[config.mk]
export PLATFORM = asap7
export DESIGN_NAME = app_spi_slave_flat
export DESIGN_NICKNAME = d
export VERILOG_FILES = /design/src/rtl/app_spi_slave_if.sv /design/src/rtl/app_spi_slave.sv /design/src/flat_wrapper.sv
export SDC_FILE = /design/constraint.sdc
export NUM_CORES = 1
export LEC_CHECK = 0
export BUFFER_PORTS_ARGS = -buffer_cell BUFx2_ASAP7_75t_R
export CAP_MARGIN = 20
export CORE_ASPECT_RATIO = 1.5
export CORE_MARGIN = 1
export CORE_UTILIZATION = 40
export CORNER = TC
export CTS_CLUSTER_SIZE = 25
export DETAILED_ROUTE_END_ITERATION = 10
export SYNTH_ARGS = -nofsm -noshare
export SYNTH_HDL_FRONTEND = slang
export SYNTH_SLANG_ARGS = --single-unit
[constraint.sdc]
# times in ps, capacitances in fF
create_clock -name OPB_CLK -period 610 [get_ports OPB_CLK]
set_input_delay 61 -clock OPB_CLK [delete_from_list [all_inputs] [get_ports OPB_CLK]]
set_output_delay 61 -clock OPB_CLK [all_outputs]
set_load 10 [all_outputs]
[src/rtl/app_spi_slave_if.sv]
// rtl/app_spi_slave_if.sv - SPI pins and register-bus bundle for app_spi_slave
interface app_spi_slave_if #(
  parameter int DATA_WIDTH = 16,
  parameter int ADDR_WIDTH = 7
);
  logic                  APP_FPGA_SPI_CLK;
  logic                  APP_FPGA_SPI_CS_N;
  logic                  APP_FPGA_SPI_MOSI;
  logic                  APP_FPGA_SPI_MISO;
  logic                  APP_FPGA_SPI_MISO_OE;
  logic [ADDR_WIDTH-1:0] REG_ADDR;
  logic [DATA_WIDTH-1:0] REG_WDATA;
  logic                  REG_WR_STB;
  logic                  REG_RD_STB;
  logic [DATA_WIDTH-1:0] REG_RDATA;
  logic                  FRAME_BUSY;
  logic [7:0]            ERR_CNT;

  modport slave (
    input  APP_FPGA_SPI_CLK, APP_FPGA_SPI_CS_N, APP_FPGA_SPI_MOSI, REG_RDATA,
    output APP_FPGA_SPI_MISO, APP_FPGA_SPI_MISO_OE, REG_ADDR, REG_WDATA,
           REG_WR_STB, REG_RD_STB, FRAME_BUSY, ERR_CNT
  );

  modport master (
    output APP_FPGA_SPI_CLK, APP_FPGA_SPI_CS_N, APP_FPGA_SPI_MOSI, REG_RDATA,
    input  APP_FPGA_SPI_MISO, APP_FPGA_SPI_MISO_OE, REG_ADDR, REG_WDATA,
           REG_WR_STB, REG_RD_STB, FRAME_BUSY, ERR_CNT
  );
endinterface

[src/rtl/app_spi_slave.sv]
// rtl/app_spi_slave.sv - SPI mode-0 slave bridging frames onto a register bus
// Optional abort counter enabled by defining APP_SPI_ERR_CNT_EN.
module app_spi_slave #(
  parameter int DATA_WIDTH = 16,
  parameter int ADDR_WIDTH = 7
) (
  input  logic           OPB_CLK,
  input  logic           OPB_RST_N,
  app_spi_slave_if.slave bus
);

  localparam int CMD_BITS = ADDR_WIDTH + 1;
  localparam int MAX_BITS = (CMD_BITS > DATA_WIDTH) ? CMD_BITS : DATA_WIDTH;
  localparam int CNT_W    = $clog2(MAX_BITS) + 1;

  typedef enum logic [1:0] {IDLE, CMD, DATA, WAIT_CS} state_t;

  state_t state, state_nxt;

  logic [1:0] sck_sync, cs_sync, mosi_sync;
  logic       sck_prev;
  logic [1:0] settle;
  logic       armed;

  logic                  sck, cs_n, mosi;
  logic                  sck_rise, sck_fall;
  logic [CNT_W-1:0]      bit_cnt;
  logic [ADDR_WIDTH-1:0] cmd_sr;
  logic [DATA_WIDTH-2:0] data_sr;
  logic [DATA_WIDTH-1:0] tx_sr;
  logic [CMD_BITS-1:0]   cmd_word;
  logic [DATA_WIDTH-1:0] data_word;
  logic                  is_read;
  logic [ADDR_WIDTH-1:0] reg_addr;
  logic [DATA_WIDTH-1:0] reg_wdata;
  logic                  wr_stb, rd_stb;
  logic [1:0]            rd_pipe;
  logic                  cmd_done, data_done, abort;
  logic                  miso, busy;

  // settle/armed keep a frame already in progress at reset release from being accepted
  always_ff @(posedge OPB_CLK) begin
    if (!OPB_RST_N) begin
      sck_sync  <= 2'b00;
      cs_sync   <= 2'b11;
      mosi_sync <= 2'b00;
      sck_prev  <= 1'b0;
      settle    <= 2'b00;
      armed     <= 1'b0;
    end else begin
      sck_sync  <= {sck_sync[0], bus.APP_FPGA_SPI_CLK};
      cs_sync   <= {cs_sync[0], bus.APP_FPGA_SPI_CS_N};
      mosi_sync <= {mosi_sync[0], bus.APP_FPGA_SPI_MOSI};
      sck_prev  <= sck_sync[1];
      settle    <= {settle[0], 1'b1};
      if (settle[1] && cs_sync[1]) armed <= 1'b1;
    end
  end

  assign sck       = sck_sync[1];
  assign cs_n      = cs_sync[1];
  assign mosi      = mosi_sync[1];
  assign sck_rise  = sck & ~sck_prev;
  assign sck_fall  = ~sck & sck_prev;
  assign cmd_word  = {cmd_sr, mosi};
  assign data_word = {data_sr, mosi};

  always_ff @(posedge OPB_CLK) begin
    if (!OPB_RST_N) state <= IDLE;
    else            state <= state_nxt;
  end

  // A CS_N rise landing on the final data rise still completes the frame
  always_comb begin
    state_nxt = state;
    cmd_done  = 1'b0;
    data_done = 1'b0;
    abort     = 1'b0;
    miso      = 1'b0;
    busy      = 1'b1;
    case (state)
      IDLE: begin
        busy = 1'b0;
        if (armed && !cs_n) state_nxt = CMD;
      end
      CMD: begin
        cmd_done = sck_rise && !cs_n && (bit_cnt == CNT_W'(CMD_BITS - 1));
        abort    = cs_n;
        if (abort)         state_nxt = IDLE;
        else if (cmd_done) state_nxt = DATA;
      end
      DATA: begin
        data_done = sck_rise && (bit_cnt == CNT_W'(DATA_WIDTH - 1));
        abort     = cs_n && !data_done;
        miso      = is_read & tx_sr[DATA_WIDTH-1];
        if (data_done)  state_nxt = WAIT_CS;
        else if (abort) state_nxt = IDLE;
      end
      WAIT_CS: begin
        if (cs_n) state_nxt = IDLE;
      end
      default: state_nxt = IDLE;
    endcase
  end

  always_ff @(posedge OPB_CLK) begin
    if (!OPB_RST_N) begin
      bit_cnt   <= '0;
      cmd_sr    <= '0;
      data_sr   <= '0;
      tx_sr     <= '0;
      is_read   <= 1'b0;
      reg_addr  <= '0;
      reg_wdata <= '0;
      wr_stb    <= 1'b0;
      rd_stb    <= 1'b0;
      rd_pipe   <= 2'b00;
    end else begin
      wr_stb  <= 1'b0;
      rd_stb  <= 1'b0;
      rd_pipe <= {rd_pipe[0], rd_stb};
      case (state)
        IDLE: begin
          bit_cnt <= '0;
          tx_sr   <= '0;
          is_read <= 1'b0;
        end
        CMD: begin
          if (sck_rise) begin
            cmd_sr  <= cmd_word[ADDR_WIDTH-1:0];
            bit_cnt <= bit_cnt + 1'b1;
          end
          if (cmd_done) begin
            bit_cnt  <= '0;
            reg_addr <= cmd_word[ADDR_WIDTH-1:0];
            is_read  <= cmd_word[ADDR_WIDTH];
            rd_stb   <= cmd_word[ADDR_WIDTH];
          end
        end
        DATA: begin
          if (sck_rise) begin
            data_sr <= data_word[DATA_WIDTH-2:0];
            bit_cnt <= bit_cnt + 1'b1;
          end
          if (data_done && !is_read) begin
            reg_wdata <= data_word;
            wr_stb    <= 1'b1;
          end
          // The fall right after the command only presents the MSB, so shifting starts after data bit 0
          if (rd_pipe[1])
            tx_sr <= bus.REG_RDATA;
          else if (sck_fall && bit_cnt != '0)
            tx_sr <= {tx_sr[DATA_WIDTH-2:0], 1'b0};
        end
        default: ;
      endcase
    end
  end

`ifdef APP_SPI_ERR_CNT_EN
  logic [7:0] err_cnt;

  always_ff @(posedge OPB_CLK) begin
    if (!OPB_RST_N)                  err_cnt <= 8'h00;
    else if (abort && err_cnt != 8'hFF) err_cnt <= err_cnt + 8'h01;
  end

  assign bus.ERR_CNT = err_cnt;
`else
  assign bus.ERR_CNT = 8'h00;
`endif

  assign bus.APP_FPGA_SPI_MISO    = miso;
  assign bus.APP_FPGA_SPI_MISO_OE = ~cs_n;
  assign bus.REG_ADDR             = reg_addr;
  assign bus.REG_WDATA            = reg_wdata;
  assign bus.REG_WR_STB           = wr_stb;
  assign bus.REG_RD_STB           = rd_stb;
  assign bus.FRAME_BUSY           = busy;

endmodule

[src/flat_wrapper.sv]
// flat-port wrapper written by rule: the top's interface ports become plain ports
module app_spi_slave_flat 
#(
  parameter int DATA_WIDTH = 16,
  parameter int ADDR_WIDTH = 7
)
  (OPB_CLK, OPB_RST_N, bus_APP_FPGA_SPI_CLK, bus_APP_FPGA_SPI_CS_N, bus_APP_FPGA_SPI_MOSI, bus_REG_RDATA, bus_APP_FPGA_SPI_MISO, bus_APP_FPGA_SPI_MISO_OE, bus_REG_ADDR, bus_REG_WDATA, bus_REG_WR_STB, bus_REG_RD_STB, bus_FRAME_BUSY, bus_ERR_CNT);
  app_spi_slave_if #(.DATA_WIDTH(DATA_WIDTH), .ADDR_WIDTH(ADDR_WIDTH)) bus_i ();
  input  logic OPB_CLK;
  input  logic OPB_RST_N;
  input wire logic [$bits(bus_i.APP_FPGA_SPI_CLK)-1:0] bus_APP_FPGA_SPI_CLK;
  input wire logic [$bits(bus_i.APP_FPGA_SPI_CS_N)-1:0] bus_APP_FPGA_SPI_CS_N;
  input wire logic [$bits(bus_i.APP_FPGA_SPI_MOSI)-1:0] bus_APP_FPGA_SPI_MOSI;
  input wire logic [$bits(bus_i.REG_RDATA)-1:0] bus_REG_RDATA;
  output wire logic [$bits(bus_i.APP_FPGA_SPI_MISO)-1:0] bus_APP_FPGA_SPI_MISO;
  output wire logic [$bits(bus_i.APP_FPGA_SPI_MISO_OE)-1:0] bus_APP_FPGA_SPI_MISO_OE;
  output wire logic [$bits(bus_i.REG_ADDR)-1:0] bus_REG_ADDR;
  output wire logic [$bits(bus_i.REG_WDATA)-1:0] bus_REG_WDATA;
  output wire logic [$bits(bus_i.REG_WR_STB)-1:0] bus_REG_WR_STB;
  output wire logic [$bits(bus_i.REG_RD_STB)-1:0] bus_REG_RD_STB;
  output wire logic [$bits(bus_i.FRAME_BUSY)-1:0] bus_FRAME_BUSY;
  output wire logic [$bits(bus_i.ERR_CNT)-1:0] bus_ERR_CNT;
  assign bus_i.APP_FPGA_SPI_CLK = bus_APP_FPGA_SPI_CLK;
  assign bus_i.APP_FPGA_SPI_CS_N = bus_APP_FPGA_SPI_CS_N;
  assign bus_i.APP_FPGA_SPI_MOSI = bus_APP_FPGA_SPI_MOSI;
  assign bus_i.REG_RDATA = bus_REG_RDATA;
  assign bus_APP_FPGA_SPI_MISO = bus_i.APP_FPGA_SPI_MISO;
  assign bus_APP_FPGA_SPI_MISO_OE = bus_i.APP_FPGA_SPI_MISO_OE;
  assign bus_REG_ADDR = bus_i.REG_ADDR;
  assign bus_REG_WDATA = bus_i.REG_WDATA;
  assign bus_REG_WR_STB = bus_i.REG_WR_STB;
  assign bus_REG_RD_STB = bus_i.REG_RD_STB;
  assign bus_FRAME_BUSY = bus_i.FRAME_BUSY;
  assign bus_ERR_CNT = bus_i.ERR_CNT;
  app_spi_slave #(.DATA_WIDTH(DATA_WIDTH), .ADDR_WIDTH(ADDR_WIDTH)) u_core (.OPB_CLK(OPB_CLK), .OPB_RST_N(OPB_RST_N), .bus(bus_i));
endmodule
### Word-level counts from Yosys, hierarchy flattened

Index checks and enable logic that the tools add are counted.

| operators by class | value |
|---|---|
| multiplexer cells | 21 |
| add/subtract/negate cells | 1 |
| bitwise gates (word level) | 6 |
| eq/ne operators | 11 |
| reduce and logical (&&, ||, !) cells | 25 |

Operators with widths:

| kind | count |
|---|---|
| $mux 16 | 2 |
| $pmux 16 s2 | 1 |
| $pmux 5 s3 | 1 |
| $reduce_and 2->1 | 7 |
| $mux 2 | 6 |
| $mux 5 | 2 |
| $ne 3x1->1 const B | 3 |
| $logic_and 1x1->1 | 8 |
| $pmux 2 s4 | 1 |
| $mux 1 | 7 |
| $ne 2x1->1 const B | 3 |
| $add 5x1->5 const B | 1 |
| $eq 5x3->1 const B | 1 |
| $eq 5x4->1 const B | 1 |
| $reduce_bool 5->1 | 1 |
| $eq 2x2->1 const B | 2 |
| $reduce_and 4->1 | 1 |
| $reduce_bool 2->1 | 2 |
| $and 1x1->1 | 3 |
| $logic_not 1->1 | 3 |
| $not 1->1 | 3 |
| $reduce_and 3->1 | 1 |
| $reduce_bool 3->1 | 1 |
| $eq 2x1->1 const B | 1 |
| 2 further kinds | 2 |

| storage, ports and cells | value |
|---|---|
| bits in registers | 83 |
| input bits | 21 |
| output and inout bits | 36 |
| word-level logic and storage cells | 82 |

### Longest topological paths before layout

Gate-level depths: netlist of the first run.

| logic depth | value |
|---|---|
| depth in word-level cells | 8 |
| gate-level depth with buffers | 7 |
| mapped depth without buffers | 5 |

### Worst setup path after synthesis of the first run

Ideal clock, no wire load.

| timing | value |
|---|---|
| path kind | flip-flop to flip-flop |
| from | reg u_core.cs_sync[1] |
| to | reg u_core.reg_addr[0] (netlist: u_core.bus.REG_ADDR[0]) |
| setup time | 20.1 ps |
| data required time | 589.9 ps |
| clock period less this slack | 282.9 ps |
| arrival time | 262.8 ps |
| stages on the path, launching flop included | 7 |
| slack | 327.1 ps |
| path buffers | 2 |
| cells stage by stage | DFFHQNx1 -> INVx1 -> OR5x1 -> BUFx6f -> BUFx12f -> NAND2x1 -> OA211x2 |

| on the way | value |
|---|---|
| word-level cells in the longest chain between the ends | 5 |

RTL lines:

| element | RTL line | RTL |
|---|---|---|
| start: declaration | app_spi_slave.sv:20 | `logic [1:0] sck_sync, cs_sync, mosi_sync;` |
| start signal: assignment | app_spi_slave.sv:52 | `cs_sync <= {cs_sync[0], bus.APP_FPGA_SPI_CS_N};` |
| $logic_not 1->1 | app_spi_slave.sv:87 | `cmd_done = sck_rise && !cs_n && (bit_cnt == CNT_W'(CMD_BITS - 1));` |
| $logic_and 1x1->1 (2 in series) | app_spi_slave.sv:87 |  |
| $mux 1 | app_spi_slave.sv:81 | `case (state)` |
| $reduce_and 2->1 (no line) | n/a |  |
| end signal: assignment | app_spi_slave.sv:135 | `reg_addr <= cmd_word[ADDR_WIDTH-1:0];` |
| end: declaration | app_spi_slave.sv:34 | `logic [ADDR_WIDTH-1:0] reg_addr;` |

Every way passes these cells.
A chain may end at the register's enable or synchronous reset.

### Final worst setup path of the first run

| timing | value |
|---|---|
| from | reg u_core.state[1] |
| to | out bus_APP_FPGA_SPI_MISO |

| on the way | value |
|---|---|
| word-level cells in the longest chain between the ends | 2 |

RTL lines:

| element | RTL line | RTL |
|---|---|---|
| start: declaration | app_spi_slave.sv:18 | `state_t state, state_nxt;` |
| start signal: assignment | app_spi_slave.sv:70 | `else state <= state_nxt;` |
| $eq 2x2->1 | app_spi_slave.sv:81 |  |
| $mux 1 | app_spi_slave.sv:81 |  |
| end: declaration | flat_wrapper.sv:15 | `output wire logic [$bits(bus_i.APP_FPGA_SPI_MISO)-1:0] bus_APP_FPGA_SPI_MISO;` |

Every way passes these cells.

==> key figures, run 1 <==
Final layout
  • Ant diodes: 0
  • Layout cell share with drive strength beyond 1: 0.342
  • P&R area growth vs syn: 11.0%
  • Final #Nets: 490

Synth
  • Warnings from Yosys: 1
  • Synthesized area: 53.9 um2
  • Area contributors post-synth: DFFHQNx1, OA211x2, AO21x1
  • #FFs+latches synth: a little over 80
  • Synth Flop Type: DFFHQNx1
  • Seq/Total Area, Yosys: 0.449
  • Unique masters post-synth: 27
  • Synth Instances: 436
  • Yosys top cell by area: DFFHQNx1
  • Synth top cells by count: DFFHQNx1, INVx1, OA211x2
  • Post-synth ARST share: 0
  • Synth top area share: 0.449
  • Avg Cell Area, Syn: 0.124 um2
  • Top-count cell post-synth: DFFHQNx1

Status
  • Status: finished, final reports clean

Power
  • Total power: 285 uW
  • Sequential Power Share: 0.566
  • Comb pwr share: 0.041
  • Static leakage: around 59 nW
  • Internal power: 218 uW
  • Clock power frac: 0.393
  • Net Sw Frac: 0.234
  • Peak VDD IR: 1.48 mV
  • Pwr dens: between 4000 and 5000 nW/um2
  • Switching pwr: between 60 and 70 uW

Clock network
  • Post-CTS Setup Bufs: 0
  • Clk buf depth: 2
  • CTS tree: built
  • Total CTS buffers: 9
  • Root buf cell: BUFx4
  • CTS hold repair buffers: 0
  • Clock insertion delay at the later pin of the skew report: 64 ps
  • CTS clock-pin slew for the worst setup and hold paths: 25 ps
  • CTS H-Tree Depth: 3
  • Clock net sink count: 83
  • Post_cts resized: 0

Min path
  • Sink of the worst hold path: u_core.sck_sync[0]
  • Hold Path Stages: 2
  • Hold Crit Start: bus_APP_FPGA_SPI_CLK
  • Hold Crit Class: in2reg

Global route
  • Global route overflow: 0
  • GR Util All Layers: 0.0620
  • Largest net degree at the start of global routing: 78
  • Global-route wire length before repair: 1510 um
  • Vias in the first global route: 3434

Routing
  • Routed vias: 3522
  • DR pass1 iterations: 3
  • Wirelength per Cell: ~1.6 um
  • Routed WL: roughly 910 um
  • DRC viols: 0
  • Initial DRC Count: 114
  • Final ANT Viol Nets: 0
  • Vias per cell: 6.09

Worst setup path
  • Kind of critical path: reg2out
  • R2R setup slack: 271 ps
  • FF-to-FF path depth: 5
  • Max Fanout on Critical Path: 9
  • Arrival @ worst endpoint: ~320 ps
  • Worst r2r src: u_core.state[0]
  • Worst Setup End Kind: output pin
  • R2r endpoint: u_core.bus.REG_ADDR[5]
  • CP Launch Type: register
  • CP required: 549 ps

Floorplanning
  • Site row count: 52
  • Die area: 186 um2
  • Initial Utilization: 0.408
  • Ports: 57
  • Die H: 16.2 um
  • Die Wd: 11.5 um
  • Core Area: 132 um2

STA
  • Worst slew pin tran: 247 ps
  • Final setup fails: 0
  • Final min period: 378 ps
  • Max-slew headroom: 0.229
  • Final setup TNS: 0 ps
  • Final period utilization: 0.619
  • Max Slew Vio Count: 0
  • Final clock skew: 4.43 ps
  • Fmax: 2650 MHz
  • RSZ-0062 raised after global routing: no
  • Final hold vios: 0

Placement
  • Routability cong.: 0.502
  • Port buffer count: 48
  • HPWL after DPL: between 600 and 700 um

Flow run
  • Number of max-cap violations: 0
==> registers in the layout, summed over array words and instances (netlist names) <==
| signal | cells |
|---|---|
| u_core.armed | 1 |
| u_core.bit_cnt | 5 |
| u_core.bus.REG_ADDR | 7 |
| u_core.bus.REG_RD_STB | 1 |
| u_core.bus.REG_WDATA | 16 |
| u_core.bus.REG_WR_STB | 1 |
| u_core.cmd_sr | 7 |
| u_core.cs_sync | 2 |
| u_core.data_sr | 15 |
| u_core.is_read | 1 |
| u_core.mosi_sync | 2 |
| u_core.rd_pipe | 2 |
| u_core.sck_prev | 1 |
| u_core.sck_sync | 2 |
| u_core.settle | 2 |
| u_core.state | 2 |
| u_core.tx_sr | 16 |
==> worst max-delay path, cell delays in order (launching register included) <==
cell and delay (ps):
DFFHQNx1 88, INVx1 55, NAND2x1 28, OR3x1 35, INVx1 9, BUFx2 37
==> power by group through the flow <==
stage          clock, mW  combinational, mW  sequential (mW)
4_1_cts            0.114             0.0118            0.161
3_3_place_gp           0             0.0118            0.168
6_report           0.112             0.0118            0.161
5_1_grt            0.118             0.0123            0.161
2_1_floorplan          0             0.0102            0.169
3_5_place_dp           0             0.0118            0.168
==> worst max path at each step <==
stage,from,end
6_report,u_core.state[1],bus_APP_FPGA_SPI_MISO
3_3_place_gp,OPB_RST_N,u_core.tx_sr[13]
5_1_grt,u_core.state[1],bus_APP_FPGA_SPI_MISO
2_1_floorplan,u_core.cs_sync[1],u_core.bus.REG_ADDR[0]
3_5_place_dp,OPB_RST_N,u_core.bit_cnt[1]
4_1_cts,u_core.state[1],bus_APP_FPGA_SPI_MISO
==> routing by layer <==
layer / global-route usage / wire length (um) / vias up
M1: - / - / 1487
M2: 0.122 / 352 / 1847
M3: 0.130 / 457 / 142
M4: 0.0172 / 53 / 46
M5: 0.0323 / 45 / 0
M6: 0 / 0 / 0
M7: 0 / 0 / -
==> through the flow <==
stage | instance area (um2) | cells | setup WS, ps | util | hold WS (ps)
after floorplan | 54.2 | 443 | 327 | - | 45.7
after global placement | 57.8 | 562 | 264 | 0.438 | 46.9
after detailed placement | 57.8 | 562 | 259 | 0.438 | 46.4
after CTS | 59.8 | 578 | 232 | 0.453 | 11.2
after global routing | 59.8 | 578 | 218 | 0.453 | 7.68
final | 59.8 | 578 | 232 | 0.453 | 12.6
==> cell usage in the layout (no fill, tap or decap), drive strengths merged, types with 7 or more instances in the layout <==
master / n
OR3: 7
TIELO: 8
AO21: 40
INV: 82
DFFHQN: 83
AND2: 26
NOR2: 9
BUF: 60
AND3: 33
OR2: 15
NAND2: 34
OA211: 49
==> logic make-up (layout without fill, tap and decap cells) <==
| kind of cell | count (synthesis) | in the layout | share of synthesized area |
|---|---|---|---|
| AOI/OAI and AO/OA | 101 | 101 | 0.197 |
| xor gates and xnor gates | 2 | 2 | 0.00596 |
| adders and majority gates | 1 | 1 | 0.00244 |
| buffers and inverters | 111 | 142 | 0.117 |
| DFF | 83 | 83 | 0.449 |
| other | 1 | 8 | 0.000812 |
| and+or+nand+nor | 137 | 137 | 0.228 |
==> layout make-up <==
cell class	count	area, um2
fillers	728	72.1
clock buffers	12	1.63
tie cells	8	0.350
flip-flops and latches	83	24.2
well taps	104	3.03
clock inverters	4	0.350
inverters	78	3.41
repair buffers	48	3.50
multi-input cells	241	23.3
No activity file was read; power rests on OpenSTA's default activity.
==> inputs of run 2 (changes only) <==
==> constraint.sdc (replaced) <==
# times in ps, capacitances in fF
create_clock -name OPB_CLK -period 387 [get_ports OPB_CLK]
set_input_delay 38.7 -clock OPB_CLK [delete_from_list [all_inputs] [get_ports OPB_CLK]]
set_output_delay 38.7 -clock OPB_CLK [all_outputs]
set_load 10 [all_outputs]
==> key figures, run 2 (synthesis results as in run 1) <==
Status
  • Status: finished, final reports clean

Final layout
  • Final #Nets: 497
  • Leading cell type in the layout, fill and taps excluded: DFFHQNx1
  • Ant diodes: 0
  • Most frequent cells in the layout: DFFHQNx1, INVx1, BUFx2, OA211x2, AO21x1
  • Post-route cell area: 61.2 um2
  • Layout cell share with drive strength beyond 1: 0.351
  • P&R area growth vs syn: 13.7%
  • Fin util: 0.464
  • Fill cell count: between 700 and 800

STA
  • Max-slew headroom: 0.566
  • Final setup TNS: 0 ps
  • Fmax: 3070 MHz
  • Worst slew pin tran: 139 ps
  • Final setup fails: 0
  • Max Slew Vio Count: 0
  • Final hold vios: 0
  • Final period utilization: 0.841
  • RSZ-0062 raised after global routing: no
  • Setup ws final: 61.6 ps
  • Final clock skew: 4.44 ps
  • Final min period: about 330 ps

Power
  • Net Sw Frac: 0.210
  • Clock power frac: 0.458
  • Comb pwr share: 0.039
  • Peak VDD IR: 2.37 mV
  • Switching pwr: 106 uW
  • Total power: 506 uW
  • Sequential Power Share: 0.503
  • Static leakage: 61.6 nW
  • Pwr dens: 8260 nW/um2
  • Internal power: 400 uW

Worst setup path
  • CP required: 440 ps
  • FF-to-FF path depth: 5
  • CP Launch Type: register
  • Critical path startpoint: u_core.bit_cnt[0]
  • Max Fanout on Critical Path: 32
  • Worst Setup EP: u_core.bus.REG_WDATA[1]
  • Worst Setup End Kind: register
  • R2R setup slack: 62 ps
  • R2r endpoint: u_core.bus.REG_WDATA[1]
  • Arrival @ worst endpoint: 378 ps
  • Kind of critical path: reg2reg
  • Worst r2r src: u_core.bit_cnt[0]

Clock network
  • Clk buf depth: 2
  • CTS clock-pin slew for the worst setup and hold paths: 27 ps
  • Post_cts resized: 0
  • Clock net sink count: 83
  • Root buf cell: BUFx4
  • CTS H-Tree Depth: 3
  • Total CTS buffers: 9
  • CTS tree: built
  • Clock insertion delay at the later pin of the skew report: around 65 ps

Global route
  • Largest net degree at the start of global routing: 76
  • GR Util All Layers: 0.0639
  • Global-route wire length before repair: 1560 um
  • Vias in the first global route: 3573
  • Global route overflow: 0

Routing
  • DR pass1 iterations: 4
  • Initial DRC Count: 107
  • Routed WL: around 940 um
  • Wirelength per Cell: 1.61 um
  • Vias per cell: slightly above 6
  • Routed vias: between 3000 and 4000
  • DRC viols: 0
  • Final ANT Viol Nets: 0

Floorplanning
  • Die Wd: roughly 11 um
  • Core Area: 132 um2
  • Ports: 57
  • Die area: 186 um2
  • Site row count: 52
  • Die H: approximately 16 um
  • Initial Utilization: 0.408

Placement
  • HPWL after DPL: 641 um
  • Worst slack, placed: 63.7 ps
  • Port buffer count: 48
  • Post-DP Area: ~58 um2
  • Routability cong.: slightly above 0.5

Min path
  • Hold Crit Class: in2reg

Flow run
  • Number of max-cap violations: 0
-- run 2: cell types whose count changed in the layout (fill, tap and decap cells not counted) --
cell,previous run,this run
BUFx3,0,3
BUFx6f,0,1
INVx5,2,0
INVx6,0,1
BUFx4f,0,2
BUFx2,49,51
BUFx24,1,3
INVx3,2,0
-- run 2: per-stage QoR --
step,std cells,hold WS [ps]
6_report,585,5.62
5_1_grt,585,0.421
4_1_cts,585,3.83
3_5_place_dp,566,46.6
3_3_place_gp,566,45.9
2_1_floorplan,443,28.1
-- run 2: power by group through the flow --
stage               registers, mW  clock network [mW]  logic, mW
floorplan                   0.266                   0     0.0160
CTS                         0.254               0.234     0.0200
global route                0.254               0.242     0.0209
detailed placement          0.265                   0     0.0195
global placement            0.265                   0     0.0194
finish                      0.254               0.232     0.0199
-- run 2: worst min-delay path by stage --
| stage | cells past startpoint | slack, ps | from | endpoint |
|---|---|---|---|---|
| after floorplan | 0 | 28 | OPB_RST_N | u_core.settle[0] |
| after global placement | 1 | 46 | u_core.cs_sync[0] | u_core.cs_sync[1] |
| after detailed placement | 1 | 47 | u_core.cs_sync[0] | u_core.cs_sync[1] |
| after CTS | 3 | 4 | bus_APP_FPGA_SPI_CLK | u_core.sck_sync[0] |
| after global routing | 3 | 0.4 | bus_APP_FPGA_SPI_CLK | u_core.sck_sync[0] |
| final | 3 | 6 | bus_APP_FPGA_SPI_CLK | u_core.sck_sync[0] |
-- run 2: worst max-delay path, stage by stage (launching register included) --
cell and delay (ps):
DFFHQNx1 75, OR4x1 44, OR4x1 45, OR3x2 84, NAND2x1 26, OA211x2 30
-- run 2: area by class of cell --
type / instances / area [um2] / area share
flip-flops and latches: 83 / 24.2 / 0.395
well taps: 104 / 3.03 / 0.0495
repair buffers: 55 / 4.13 / 0.0674
multi-input cells: 241 / 23.3 / 0.381
clock inverters: 1 / 0.117 / 0.00190
clock buffers: 15 / 2.67 / 0.0436
tie cells: 8 / 0.350 / 0.00571
inverters: 78 / 3.41 / 0.0557
-- run 2: layer usage --
metal / vias to the layer above / wire length (um) / global-route usage
M1: 1501 / - / -
M2: 1885 / 359 / 0.122
M3: 148 / 471 / 0.135
M4: 47 / 61 / 0.0240
M5: 0 / 49 / 0.0305
M6: 0 / 0 / 0
M7: - / 0 / 0
-- run 2: timing repair --
item                                   CTS  global route
endpoints found under the hold margin    3             0
setup endpoints to repair                0             0
hold buffers                             3             0
setup buffers                            0             0
==> inputs of run 3 (changes only) <==
--- a/config.mk
+++ b/config.mk
@@ -5,6 +5,7 @@
 export SDC_FILE = /design/constraint.sdc
 export NUM_CORES = 1
 export LEC_CHECK = 0
+export ABC_AREA = 1
 export BUFFER_PORTS_ARGS = -buffer_cell BUFx2_ASAP7_75t_R
 export CAP_MARGIN = 20
 export CORE_ASPECT_RATIO = 1.5
==> constraint.sdc (replaced) <==
# times in ps, capacitances in fF
create_clock -name OPB_CLK -period 310 [get_ports OPB_CLK]
set_input_delay 31 -clock OPB_CLK [delete_from_list [all_inputs] [get_ports OPB_CLK]]
set_output_delay 31 -clock OPB_CLK [all_outputs]
set_load 10 [all_outputs]
==> key figures, run 3 <==
STA
  • Worst slew pin tran: 115 ps
  • Fmax: ~3400 MHz
  • RSZ-0062 raised after global routing: no
  • Final clock skew: 4.23 ps
  • Final hold vios: 0
  • Max Slew Vio Count: 0
  • Final setup TNS: 0 ps
  • Final Hold Slack: 4.00 ps
  • Final min period: 294 ps
  • Final setup fails: 0
  • Setup ws final: 15.7 ps
  • Max-slew headroom: 0.641
  • Final period utilization: 0.949

Routing
  • DRC viols: 0
  • Vias per cell: 5.49
  • DR pass1 iterations: 4
  • Routed vias: 3478
  • Initial DRC Count: 69
  • Wirelength per Cell: 1.42 um
  • Routed WL: 900 um
  • Final ANT Viol Nets: 0

Power
  • Sequential Power Share: 0.503
  • Internal power: a little under 500 uW
  • Pwr dens: 9320 nW/um2
  • Comb pwr share: 0.064
  • Clock power frac: 0.433
  • Peak VDD IR: 4.04 mV
  • Switching pwr: 148 uW
  • Static leakage: 64.4 nW
  • Net Sw Frac: 0.234

Clock network
  • Clk buf depth: 2
  • Total CTS buffers: 9
  • CTS tree: built
  • CTS H-Tree Depth: 3
  • CTS clock-pin slew for the worst setup and hold paths: 26 ps
  • Clock net sink count: 83
  • Clock insertion delay at the later pin of the skew report: 65 ps
  • Root buf cell: BUFx4

Worst setup path
  • CP Launch Type: register
  • Levels on crit path: 5
  • Arrival @ worst endpoint: 263 ps
  • Worst path max stage delay: 57 ps
  • FF-to-FF path depth: 9
  • Worst Setup End Kind: output pin
  • CP required: about 280 ps
  • Cell family with most CP delay: buffers and inverters
  • CP dominant cell by count: BUFx3
  • Critical-path cell list: BUFx3, NOR2x2, BUFx3, AND3x1, BUFx3
  • Critical-path top delay cell: DFFHQNx1
  • Max Fanout on Critical Path: 8
  • Worst path bufs/invs: 3
  • Kind of critical path: reg2out

Synth
  • Synth Instances: 454
  • Avg Cell Area, Syn: approximately 0.13 um2
  • Warnings from Yosys: 1
  • Unique masters post-synth: 32
  • Yosys top cell by area: DFFHQNx1
  • Top-count cell post-synth: DFFHQNx1
  • Seq/Total Area, Yosys: 0.415
  • Synth top cells by count: DFFHQNx1, INVx1, NAND2x1
  • #FFs+latches synth: 83
  • Area contributors post-synth: DFFHQNx1, NAND2x1, OAI21x1
  • Synth top area share: 0.415
  • Synth Flop Type: DFFHQNx1
  • Post-synth ARST share: 0
  • Synthesized area: 58.3 um2

Placement
  • Port buffer count: 48
  • Placed insts: between 500 and 600
  • Worst slack, placed: 32.0 ps
  • Routability cong.: 0.505
  • HPWL after DPL: 655 um

Final layout
  • Most frequent cells in the layout: DFFHQNx1, INVx1, BUFx2, NAND2x1, OAI21x1
  • Final #Nets: 542
  • Fin cells: 634
  • Ant diodes: 0
  • Fill cell count: 802
  • Layout cell share with drive strength beyond 1: 0.335
  • Leading cell type in the layout, fill and taps excluded: DFFHQNx1
  • P&R area growth vs syn: 16.6%
  • Fin util: 0.474

Floorplanning
  • Site row count: 54
  • Die H: ~17 um
  • Ports: between 50 and 60
  • Core Area: 143 um2
  • Initial Utilization: 0.407
  • Die Wd: 11.9 um
  • Die area: 199 um2

Flow run
  • Number of max-cap violations: 0

Global route
  • Vias in the first global route: 3475
  • GR Util All Layers: 0.0595
  • Largest net degree at the start of global routing: 57
  • Global-route wire length before repair: approximately 1500 um
  • Global route overflow: 0

Min path
  • Hold Crit Class: in2reg
  • Hold Path Stages: 4

Status
  • Status: finished, final reports clean
## run 3: changes by cell type after synthesis, moves of 7 or more
cell / previous run / this run
AO21x1: 40 / 4
OAI21x1: 3 / 35
OA211x2: 49 / 22
AOI21x1: 1 / 26
NAND2x1: 34 / 56
AND3x1: 33 / 12
NOR2x1: 9 / 27
NOR2x2: 0 / 18
OR2x2: 15 / 1
AO22x1: 0 / 12
AND2x2: 26 / 19
BUFx2: 25 / 18
## run 3: power by group through the flow
stage               Sequential, mW  Combinational, mW  Clock [mW]
finish                       0.319             0.0406       0.274
global route                 0.319             0.0426       0.289
CTS                          0.319             0.0397       0.278
detailed placement           0.333             0.0367           0
global placement             0.333             0.0366           0
floorplan                    0.333             0.0316           0
## run 3: worst reg2reg max path, stage delays in order, from the launching register on
cell      delay [ps]
DFFHQNx1          77
NOR2x2            30
INVx2             16
NOR2x2            15
NAND2x2           22
NOR2x2            18
NAND2x2           13
BUFx6f            37
AND2x2            38
NOR2x2            11
## run 3: layer usage
layer	wire length, um	track usage	up-vias
M7	0	0	-
M6	0	0	0
M5	29	0.0227	0
M4	75	0.0240	29
M3	442	0.118	127
M2	353	0.126	1786
M1	-	-	1536
## run 3: worst paths after layout
check	from	to	slack, ps
max	u_core.state[1]	bus_APP_FPGA_SPI_MISO	16
min	bus_REG_RDATA[3]	u_core.tx_sr[3]	4
max reg2reg	u_core.bit_cnt[0]	u_core.bus.REG_WDATA[6]	31
min reg2reg	u_core.mosi_sync[0]	u_core.mosi_sync[1]	45
## run 3: cell type report
class / instances / area [um2] / share of cell area
multi-input combinational: 254 / 27.3 / 0.402
clock inverter: 4 / 0.569 / 0.00837
timing repair buffer: 80 / 6.23 / 0.0916
inverter: 85 / 3.88 / 0.0571
clock buffer: 12 / 2.23 / 0.0328
tap: 108 / 3.15 / 0.0463
sequential: 83 / 24.2 / 0.356
tie: 8 / 0.350 / 0.00515
## run 3: stage by stage
stage                     area (um2)  total power [mW]
after global routing            68.0             0.650
after global placement          63.6             0.369
after CTS                       67.4             0.637
final                           68.0             0.633
after detailed placement        63.6             0.369
after floorplan                 58.6             0.364
## run 3: what timing repair did
action,in CTS,in global routing
endpoints found under the hold margin,7,6
setup buffers,1,1
setup endpoints to repair,1,1
hold buffers,12,6
gates resized for setup,2,0
gates cloned,0,0
## run 3: logic make-up (layout without fill, tap and decap cells)
kind of cell	after synthesis	after routing	share of synthesized area
compound gates	106	106	0.214
xor+xnor	1	1	0.00275
buf+inv	116	181	0.115
flops	83	83	0.415
other cells	1	8	0.000750
simple gates	147	147	0.253
